<file path="src/rtl/uart_tx_arbiter.sv">
// uart_tx_arbiter: two-port, packet-granular round-robin arbiter for a UART.
// Define ARB_TIMEOUT_EN to revoke grants that stall in GRANT for TIMEOUT cycles.
module uart_tx_arbiter #(
  parameter int TIMEOUT = 1024
) (
  input  logic        clk,
  input  logic        rst,
  input  logic [1:0]  req,
  input  logic [15:0] req_data,
  input  logic [1:0]  req_ld,
  input  logic [1:0]  req_last,
  output logic [1:0]  gnt,
  output logic [1:0]  req_ack,
  output logic [7:0]  tx_data,
  output logic        ld_tx_data,
  output logic        tx_enable,
  input  logic        tx_empty,
  output logic        timeout_flag
);

  typedef enum logic [2:0] {
    IDLE, GRANT, LOAD, HOLD, WAIT_TX
  } state_t;

  state_t     state, state_nx;
  logic [1:0] gnt_nx;
  logic [7:0] byte_q, byte_nx;
  logic       last_q, last_nx;
  logic       ptr, ptr_nx;
  logic       sel;
  logic       g_req, g_ld, g_last;
  logic [7:0] g_data;
  logic       accept;
  logic       tmo;

  if (TIMEOUT < 1) begin : g_bad_timeout
    $error("TIMEOUT must be at least 1");
  end

  assign sel    = gnt[1];
  assign g_req  = req[sel];
  assign g_ld   = req_ld[sel];
  assign g_last = req_last[sel];
  assign g_data = sel ? req_data[15:8]
                      : req_data[7:0];
  assign accept = (state == GRANT) && g_req
                  && g_ld && tx_empty;
  assign tx_enable = |gnt;

`ifdef ARB_TIMEOUT_EN
  localparam int CW = $clog2(TIMEOUT + 1);
  localparam logic [CW-1:0] LIM = CW'(TIMEOUT - 1);
  logic [CW-1:0] cnt;

  // Cycles spent in GRANT since entry or the last accepted byte.
  always_ff @(posedge clk) begin
    if (rst)
      cnt <= '0;
    else if (state != GRANT || accept)
      cnt <= '0;
    else
      cnt <= cnt + CW'(1);
  end

  assign tmo = (state == GRANT) && g_req
               && !accept && (cnt == LIM);
`else
  assign tmo = 1'b0;
`endif

  // State, grant, latched byte and last-served pointer.
  always_ff @(posedge clk) begin
    if (rst) begin
      state  <= IDLE;
      gnt    <= 2'b00;
      byte_q <= 8'h00;
      last_q <= 1'b0;
      ptr    <= 1'b1;
    end else begin
      state  <= state_nx;
      gnt    <= gnt_nx;
      byte_q <= byte_nx;
      last_q <= last_nx;
      ptr    <= ptr_nx;
    end
  end

  // Next-state and output decode.
  always_comb begin
    state_nx     = state;
    gnt_nx       = gnt;
    byte_nx      = byte_q;
    last_nx      = last_q;
    ptr_nx       = ptr;
    req_ack      = 2'b00;
    tx_data      = 8'h00;
    ld_tx_data   = 1'b0;
    timeout_flag = 1'b0;
    unique case (state)
      IDLE: begin
        if (|req) begin
          state_nx = GRANT;
          unique case (1'b1)
            (req == 2'b11):
              gnt_nx = ptr ? 2'b01 : 2'b10;
            (req == 2'b01): gnt_nx = 2'b01;
            (req == 2'b10): gnt_nx = 2'b10;
          endcase
        end
      end
      GRANT: begin
        if (!g_req) begin
          state_nx = IDLE;
          gnt_nx   = 2'b00;
          ptr_nx   = sel;
        end else if (accept) begin
          req_ack  = gnt;
          byte_nx  = g_data;
          last_nx  = g_last;
          state_nx = LOAD;
        end else if (tmo) begin
          timeout_flag = 1'b1;
          state_nx     = IDLE;
          gnt_nx       = 2'b00;
          ptr_nx       = sel;
        end
      end
      LOAD: begin
        tx_data    = byte_q;
        ld_tx_data = 1'b1;
        state_nx   = HOLD;
      end
      HOLD: begin
        tx_data  = byte_q;
        state_nx = WAIT_TX;
      end
      WAIT_TX: begin
        tx_data = byte_q;
        if (tx_empty) begin
          if (last_q) begin
            state_nx = IDLE;
            gnt_nx   = 2'b00;
            ptr_nx   = sel;
          end else begin
            state_nx = GRANT;
          end
        end
      end
      default: begin
        state_nx = IDLE;
        gnt_nx   = 2'b00;
      end
    endcase
  end

endmodule

</file>
<file path="config.mk">
export PLATFORM = asap7
export DESIGN_NAME = uart_tx_arbiter
export DESIGN_NICKNAME = d
export VERILOG_FILES = /design/src/rtl/uart_tx_arbiter.sv
export SDC_FILE = /design/constraint.sdc
export NUM_CORES = 1
export LEC_CHECK = 0
export ABC_AREA = 1
export BUFFER_PORTS_ARGS = -buffer_cell BUFx4_ASAP7_75t_R
export CAP_MARGIN = 10
export CORE_ASPECT_RATIO = 1.4
export CORE_MARGIN = 1
export CORE_UTILIZATION = 30
export CORNER = WC
export DETAILED_ROUTE_END_ITERATION = 16
export PLACE_DENSITY_LB_ADDON = 0.2
export SLEW_MARGIN = 20
export SYNTH_ARGS = -nofsm -noshare
export SYNTH_HDL_FRONTEND = slang
export SYNTH_SLANG_ARGS = --single-unit
</file>
<file path="constraint.sdc">
# times in ps, capacitances in fF
create_clock -name clk -period 798 [get_ports clk]
set_input_delay 119.7 -clock clk [delete_from_list [all_inputs] [get_ports clk]]
set_output_delay 119.7 -clock clk [all_outputs]
set_load 1 [all_outputs]
</file>
==> flow_summary.toml, run 1 <==
[logic_synthesis]
synth_flop_cell = "DFFHQNx1"
synth_cells = 141
synth_warnings = 1
async_reset_ff_share_pct = 0
yosys-top-cells-count = "NOR2x1 (20), DFFHQNx1 (15), OAI21x1 (13)"
avgSynthCellArea_um2 = 0.124
syn-cell-area_um2 = 17.5
ys_seq_area_share_pct = 25.0
synth_top_area_share_pct = 25.0
synth_area_leaders = "DFFHQNx1 (25%), NOR2x1 (10%), OAI21x1 (8.7%)"
ys_seq_elements = 15
synth_top_cell_by_area = "DFFHQNx1"
yosysMostFrequentCell = "NOR2x1"
syn_nets = 166
ys_types = 23

[timing]
finalHoldViolCount = 0
slew_violations = 0
post-route-period-util_pct = 82.7
worst_pin_slew_ps = 200
fin_setup_tns_ps = 0
skew_ps = 4.79
fin_crit_ps = 660
slew_headroom_pct = 37.6
finalSetupViolCount = 0
rsz0062_at_grt = "false"
max_freq_ghz = 1.51

[floorplanning]
die_w_um = 8.46
initial_core_util_pct = 30.6
core_area_um2 = 57.3
fp-row-count = 33
dieHeight_um = 11.0
die_area_um2 = 93.3
ios = 40

[placed_design]
post_dp_cell_area_um2 = 22.4
place_congestion = 0.492
dp_cells = 237
hpwl_um = 278
portBuffers = 38

[clocking]
path_clk_slew_ps = 44
cts_hold_buffers = 0
htreeDepth = 1
cts_buffers = 3
cts_tree = "built"
postCtsSetupBuffers = 0
clockBufferDepth = 2
cts_resized = 0
worstSkewPairLatency_ps = 63
cts_root_buffer = "BUFx2"
clock_sinks = 15

[finish]
diodes = 0
final_util_pct = 39.7
fin_area_um2 = 22.7
area_growth_pct = 29.8
final_cells = 241
drive_gt1_share_pct = 47.4
final_nets = 201

[min_path]
hp-class = "in2reg"

[global_routing]
grt_overflow = 0
grt_pass1_vias = 1214
grt_pass1_wl_um = 554
m4_usage_pct = 1.83
grt_use_total_pct = 4.80
use_m2_pct = 10.2
m3_usage_pct = 9.48
top_usage_layer = "M2"
grt_max_degree = 16

[outcome]
status = "finished clean"

[power]
fin_total_pwr_mw = 0.0524
ir_worst_vdd_mv = 0.468
p_leak_nw = 301
powerDensity_nw_per_um2 = 2300

[drt]
routed-via-count = 1173
first_pass_iters = 2
antenna_left = 0
drt_iter0_drc = 11
wl_per_cell_um = 1.38
drcViolationCount = 0
wl_um = 332
viasPerCell = 4.87

[setup_path]
arrival_ps = 541
worstPathMaxFanout = 15
cp-end-kind = "output pin"
critPathLaunchType = "flop"
path_class = "reg2out"
crit_required_ps = 678

[flow_run]
drv_cap = 0
## layer usage
layer,share of wire (%),wire [um]
M7,0,0
M6,0,0
M5,3.0,10
M4,10,34
M3,49,163
M2,37,123
## report_power, final
part / internal [mW] / switching, mW
Clock: 0.00396 / 0.00560
Combinational: 0.0105 / 0.0106
Sequential: 0.0195 / 0.00189
Total: 0.0340 / 0.0181
## critical path, stage by stage, from the launching register on
cell and delay, ps:
DFFHQNx1 168, INVx4 62, NAND2x2 33, NAND2x2 23
NAND2x2 35, INVx4 20, NAND2x2 48, NOR2x1 30
BUFx4 52
## cells in the final DEF (no fill, tap or decap), drive strengths merged
master / Yosys / routed
BUF: 9 / 43
NOR2: 30 / 30
AND2: 21 / 21
DFFHQN: 15 / 15
OAI21: 13 / 13
INV: 13 / 13
NAND2: 13 / 13
AO21: 10 / 10
AOI21: 6 / 6
NAND3: 3 / 3
AOI22: 2 / 2
NOR3: 1 / 1
OAI22: 1 / 1
OR2: 1 / 1
AO22: 1 / 1
MAJ: 1 / 1
TIELO: 1 / 1
## final timing paths
path,startpoint,end,slack (ps),depth (start not counted)
max reg2reg,gnt[1]$_SDFFE_PP0P_,byte_q[1]$_SDFFE_PP0P_,256,9
min,rst,gnt[0]$_SDFFE_PP0P_,83,2
max,gnt[1]$_SDFFE_PP0P_,req_ack[1],138,8
min reg2reg,ptr$_SDFFE_PP1P_,ptr$_SDFFE_PP1P_,106,3
## layout make-up
type | count | area [um2]
repair buffers | 39 | 3.95
well taps | 66 | 1.92
fillers | 330 | 34.5
multi-input cells | 103 | 11.5
clock buffers | 4 | 0.292
tie cells | 1 | 0.0437
flip-flops and latches | 15 | 4.37
inverters | 13 | 0.685
## cells by family (layout without fill, tap and decap cells)
group	after synthesis	count (layout)	synth area share, %
other cells	1	1	0.250
simple gates	69	69	43.8
compound gates	33	33	20.9
fa+ha+maj	1	1	0.749
buf+inv	22	56	9.33
flops	15	15	25.0
## flip-flops by register name (all words and copies together), names as in the netlist
signal and count:
byte_q 8, gnt 2, last_q 1, ptr 1
state 3
## through the flow
stage / setup WS [ps] / hold WS [ps]
6_report: 138 / 83.3
5_1_grt: 108 / 81.2
4_1_cts: 130 / 80.6
3_5_place_dp: 212 / 107
3_3_place_gp: 224 / 105
2_1_floorplan: 364 / 102
Note: power is estimated with default switching activity, not from simulation.
==> inputs of run 2 (changes only) <==
Settings changed: ABC_AREA 1 to 0.
Clock period 798 ps to 590 ps, I/O delays scaled along.
==> flow_summary.toml, run 2 <==
[clocking]
cts_tree = "built"
cts_root_buffer = "BUFx2"
clock_sinks = 15
postCtsSetupBuffers = 0
htreeDepth = 1
path_clk_slew_ps = 42
cts_resized = 0
worstSkewPairLatency_ps = 63
clockBufferDepth = 2
cts_hold_buffers = 0
cts_buffers = 3

[finish]
final_common_cell = "BUFx4"
diodes = 0
top_register = "byte_q"
final_cells = 221
drive_gt1_share_pct = 50.9
final_nets = 185
area_growth_pct = 24.6
fin_area_um2 = 19.7
reg_top3 = "byte_q x8, state x3, gnt x2"
final_cell_mix = "BUFx4 (38), DFFHQNx1 (15), AND2x2 (13), NAND2x1 (13), AO21x1 (13)"
largest_reg_flops = 8

[floorplanning]
core_area_um2 = 51.1
dieHeight_um = 10.6
die_w_um = 8.13
ios = 40
fp-row-count = 31
die_area_um2 = 86.1
initial_core_util_pct = 30.9

[logic_synthesis]
ys_seq_elements = 15
async_reset_ff_share_pct = 0
synth_top_area_share_pct = 27.7
synth_warnings = 1
yosys-top-cells-count = "DFFHQNx1 (15), AND2x2 (13), AO21x1 (13), NAND2x1 (13)"
ys_seq_area_share_pct = 27.7
syn-cell-area_um2 = 15.8
ys_types = 25
synth_top_cell_by_area = "DFFHQNx1"
synth_cells = 133
avgSynthCellArea_um2 = 0.119
syn_nets = 158
synth_area_leaders = "DFFHQNx1 (28%), BUFx6f (11%), OA211x2 (7.4%)"
yosysMostFrequentCell = "DFFHQNx1"
synth_flop_cell = "DFFHQNx1"

[min_path]
hp-class = "in2reg"
hold_path_startpoint = "rst"

[global_routing]
grt_pass1_wl_um = 508
grt_pass1_vias = 1147
grt_overflow = 0
grt_use_total_pct = 4.59
grt_max_degree = 20

[placed_design]
portBuffers = 38
place_congestion = 0.506
post_dp_cell_area_um2 = 19.4
dp_cells = 217
dp_slack_ps = 134
hpwl_um = 250

[drt]
drcViolationCount = 0
drt-m2-wl_um = 128
m3_length_um = 136
viasPerCell = 5.05
m4_length_um = 26
first_pass_iters = 2
wl_per_cell_um = 1.38
antenna_left = 0
routed-via-count = 1117
wl_um = 306
drt_iter0_drc = 18

[setup_path]
crit_required_ps = 501
worst_r2r_path_depth = 6
cp-end-kind = "output pin"
crit_buf_inv = 2
cpPeakStageDelay_ps = 129
reg2reg_slack_ps = 131
crit_path_start = "state[2]$_SDFFE_PP0P_"
cp_slowest_cell = "DFFHQNx1"
path_depth = 5
path_class = "reg2out"
reg2reg_to = "byte_q[6]$_SDFFE_PP0P_"
critical_path.cell_chain = "INVx4 > OR3x1 > OR4x1 > NOR2x1 > BUFx4"
arrival_ps = 409
crit_path_end = "req_ack[0]"
timing.rr.start = "state[2]$_SDFFE_PP0P_"
critPathLaunchType = "flop"
worstPathMaxFanout = 8
path_delay_family = "simple AND/OR/NAND/NOR gates"

[timing]
fin_crit_ps = 497
slew_headroom_pct = 62.5
post-route-period-util_pct = 84.2
skew_ps = 4.50
max_freq_ghz = 2.01
finalSetupViolCount = 0
rsz0062_at_grt = "false"
slew_violations = 0
fin_setup_tns_ps = 0
finalHoldViolCount = 0
finalWorstSetupSlack_ps = 92.9
worst_pin_slew_ps = 120

[power]
ir_worst_vdd_mv = 0.492
p_leak_nw = 266
fin_total_pwr_mw = 0.0577
powerDensity_nw_per_um2 = 2930

[flow_run]
drv_cap = 0

[outcome]
status = "finished clean"
run 2: cell types whose count changed in the layout (fill, tap and decap cells not counted), moves of 2 or more:
cell,delta
AND2x4,-9
AND3x1,+2
AO21x1,+3
AOI22x1,-2
BUFx2,+2
NAND2x1,+4
NAND2x2,-4
NAND3x1,-3
NOR2x1,-8
NOR2x2,-10
OA211x2,+10
OA21x2,+6
OAI21x1,-12
OR3x1,+5
run 2: final cells by class:
| cell class | count | area (um2) |
|---|---|---|
| Fill cell | 270 | 31.4 |
| Multi-Input combinational cell | 88 | 8.60 |
| Sequential cell | 15 | 4.37 |
| Timing Repair Buffer | 41 | 4.10 |
| Tap cell | 62 | 1.81 |
| Inverter | 10 | 0.481 |
| Clock buffer | 4 | 0.292 |
| Tie cell | 1 | 0.0437 |
run 2: worst min-delay path by stage:
stage / end / slack [ps] / depth (start not counted)
floorplan: gnt[0]$_SDFFE_PP0P_ / 80 / 1
detailed placement: ptr$_SDFFE_PP1P_ / 105 / 2
global route: state[2]$_SDFFE_PP0P_ / 41 / 2
CTS: state[2]$_SDFFE_PP0P_ / 44 / 2
finish: gnt[0]$_SDFFE_PP0P_ / 45 / 2
global placement: ptr$_SDFFE_PP1P_ / 102 / 2
run 2: where the power goes:
part | total, mW | internal [mW] | switching, mW
clock network | 0.0128 | 0.00536 | 0.00739
registers | 0.0271 | 0.0255 | 0.00150
logic | 0.0179 | 0.0108 | 0.00685
run 2: worst register-to-register path: cells and delay by family, from the launching register on:
| kind | cells | stage delay (ps) |
|---|---|---|
| compound gates | 1 | 43 |
| simple gates | 3 | 156 |
| buf+inv | 2 | 112 |
| flops | 1 | 129 |
run 2: cell families (layout without fill, tap and decap cells):
family | after synthesis | in the layout | share of synthesized area, %
AO/OA/AOI/OAI | 36 | 36 | 24.2
XOR/XNOR | 1 | 1 | 1.01
adder cells (fa/ha/maj) | 1 | 1 | 0.830
buffers and inverters | 29 | 55 | 17.6
flip-flops | 15 | 15 | 27.7
other | 1 | 1 | 0.277
AND/OR/NAND/NOR | 50 | 50 | 28.4
run 2: layer usage:
layer	part of all wire [%]	track usage (%)
M2	42	10.7
M3	44	8.43
M4	8.5	1.67
M5	5.2	1.66
M6	0	0
M7	0	0
run 2: per-stage QoR:
stage	hold slack [ps]	utilization (%)
6_report	45.3	38.6
2_1_floorplan	79.8	-
5_1_grt	41.4	38.6
3_3_place_gp	102	38.0
3_5_place_dp	105	38.0
4_1_cts	44.3	38.6
==> inputs of run 3 (changes only) <==
Clock period 590 ps to 449 ps, I/O delays scaled along.
==> flow_summary.toml, run 3 (same netlist as run 2, synthesis figures left out) <==
[outcome]
status = "finished clean"

[drt]
routed-via-count = 1234
m3_length_um = 163
drt_iter0_drc = 0
first_pass_iters = 1
wl_um = 345
drcViolationCount = 0
drt-m2-wl_um = 146
wl_per_cell_um = 1.49
antenna_left = 0
m4_length_um = 22
viasPerCell = 5.32

[finish]
top_register = "byte_q"
final_nets = 196
final_common_cell = "BUFx4"
area_growth_pct = 31.4
multi_input_area_um2 = 8.66
largest_reg_flops = 8
drive_gt1_share_pct = 55.3
nFillCells = 298
diodes = 0
reg_top3 = "byte_q x8, state x3, gnt x2"
fin_area_um2 = 20.8
seq_area_um2 = 4.37
final_cell_mix = "BUFx4 (29), DFFHQNx1 (15), BUFx2 (15), NAND2x1 (13), AO21x1 (13)"
final_util_pct = 40.7

[floorplanning]
fp-row-count = 31
ios = 40
core_area_um2 = 51.1
die_w_um = 8.13
initial_core_util_pct = 30.9
die_area_um2 = 86.1
dieHeight_um = 10.6

[clocking]
cts_tree = "built"
htreeDepth = 1
clockBufferDepth = 2
cts_hold_buffers = 0
cts_buffers = 3
worstSkewPairLatency_ps = 65
clock_sinks = 15
path_clk_slew_ps = 46
cts_root_buffer = "BUFx2"

[timing]
max_freq_ghz = 2.29
slew_violations = 0
slew_headroom_pct = 68.0
finalSetupViolCount = 0
worst_pin_slew_ps = 102
fin_crit_ps = 437
rsz0062_at_grt = "true"
finalHoldViolCount = 0
skew_ps = 5.92
post-route-period-util_pct = 97.4

[placed_design]
portBuffers = 38
place_congestion = 0.517
hpwl_um = 271
post_dp_cell_area_um2 = 19.7

[setup_path]
reg2reg_slack_ps = 22
worstPathMaxFanout = 8
reg2reg_to = "byte_q[3]$_SDFFE_PP0P_"
timing.rr.start = "state[2]$_SDFFE_PP0P_"
crit_required_ps = 382
path_delay_family = "flip-flops"
arrival_ps = 370
cp_slowest_cell = "DFFHQNx1"
critical_path.cell_chain = "BUFx3 > AND2x4 > NAND2x1 > OA21x2 > NOR2x1 > BUFx4f"
cp-end-kind = "output pin"
worst_r2r_path_depth = 7
path_class = "reg2out"
crit_buf_inv = 2
critPathLaunchType = "flop"
cpPeakStageDelay_ps = 92

[power]
powerDensity_nw_per_um2 = 3740
ir_worst_vdd_mv = 0.909
fin_total_pwr_mw = 0.0777
p_leak_nw = 291

[min_path]
hold_end = "state[2]$_SDFFE_PP0P_"
hp-class = "in2reg"
hold_depth = 2
hold_path_startpoint = "rst"

[global_routing]
grt_overflow = 0
grt_pass1_vias = 1218
grt_use_total_pct = 4.96
grt_pass1_wl_um = 554
grt_max_degree = 13

[flow_run]
drv_cap = 0
## run 3: final cells by class
cell class / instances / share of cell area (%)
clock buffer: 4 / 1.40
inverter: 10 / 2.46
multi-input combinational: 88 / 41.7
sequential: 15 / 21.1
tap: 62 / 8.71
tie: 1 / 0.211
timing repair buffer: 52 / 24.4
## run 3: worst max path at each step
stage                                     start                      to  slack [ps]  cells past startpoint
after floorplan           state[2]$_SDFFE_PP0P_     last_q$_SDFFE_PP0P_          35                      7
after global placement      gnt[1]$_SDFFE_PP0P_     last_q$_SDFFE_PP0P_          41                      6
after detailed placement    gnt[1]$_SDFFE_PP0P_  byte_q[5]$_SDFFE_PP0P_          31                      6
after CTS                 state[1]$_SDFFE_PP0P_              tx_data[0]           2                      6
after global routing      state[1]$_SDFFE_PP0P_              tx_data[0]          -2                      6
final                     state[1]$_SDFFE_PP0P_              tx_data[0]          12                      6
## run 3: metal layers
| layer | share of wire (%) | up-vias | GRT usage, % |
|---|---|---|---|
| M1 | - | 506 | - |
| M2 | 42 | 651 | 11.0 |
| M3 | 47 | 62 | 9.86 |
| M4 | 6.4 | 15 | 1.57 |
| M5 | 3.5 | 0 | 1.66 |
| M6 | 0 | 0 | 0 |
| M7 | 0 | - | 0 |
## run 3: report_power, final
part           total, mW  internal [mW]  switching (mW)
Combinational     0.0251         0.0151         0.00976
Clock             0.0174        0.00705          0.0104
Sequential        0.0352         0.0335         0.00170
Total             0.0777         0.0556          0.0218
## run 3: stage by stage
stage	worst slack (ps)	instances	TNS, ps	hold WS [ps]
2_1_floorplan	34.8	133	0	58.7
6_report	11.8	232	0	20.8
4_1_cts	2.27	228	0	20.8
5_1_grt	-1.81	232	-4.04	18.8
3_3_place_gp	40.8	221	0	98.7
3_5_place_dp	30.9	221	0	99.1
## run 3: repair_timing
item / in CTS / in global routing
resized for setup: 2 / 13
setup buffers: 3 / 4
endpoints found under the setup margin: 10 / 10
gates cloned: 0 / 0
pin swaps: 1 / 9
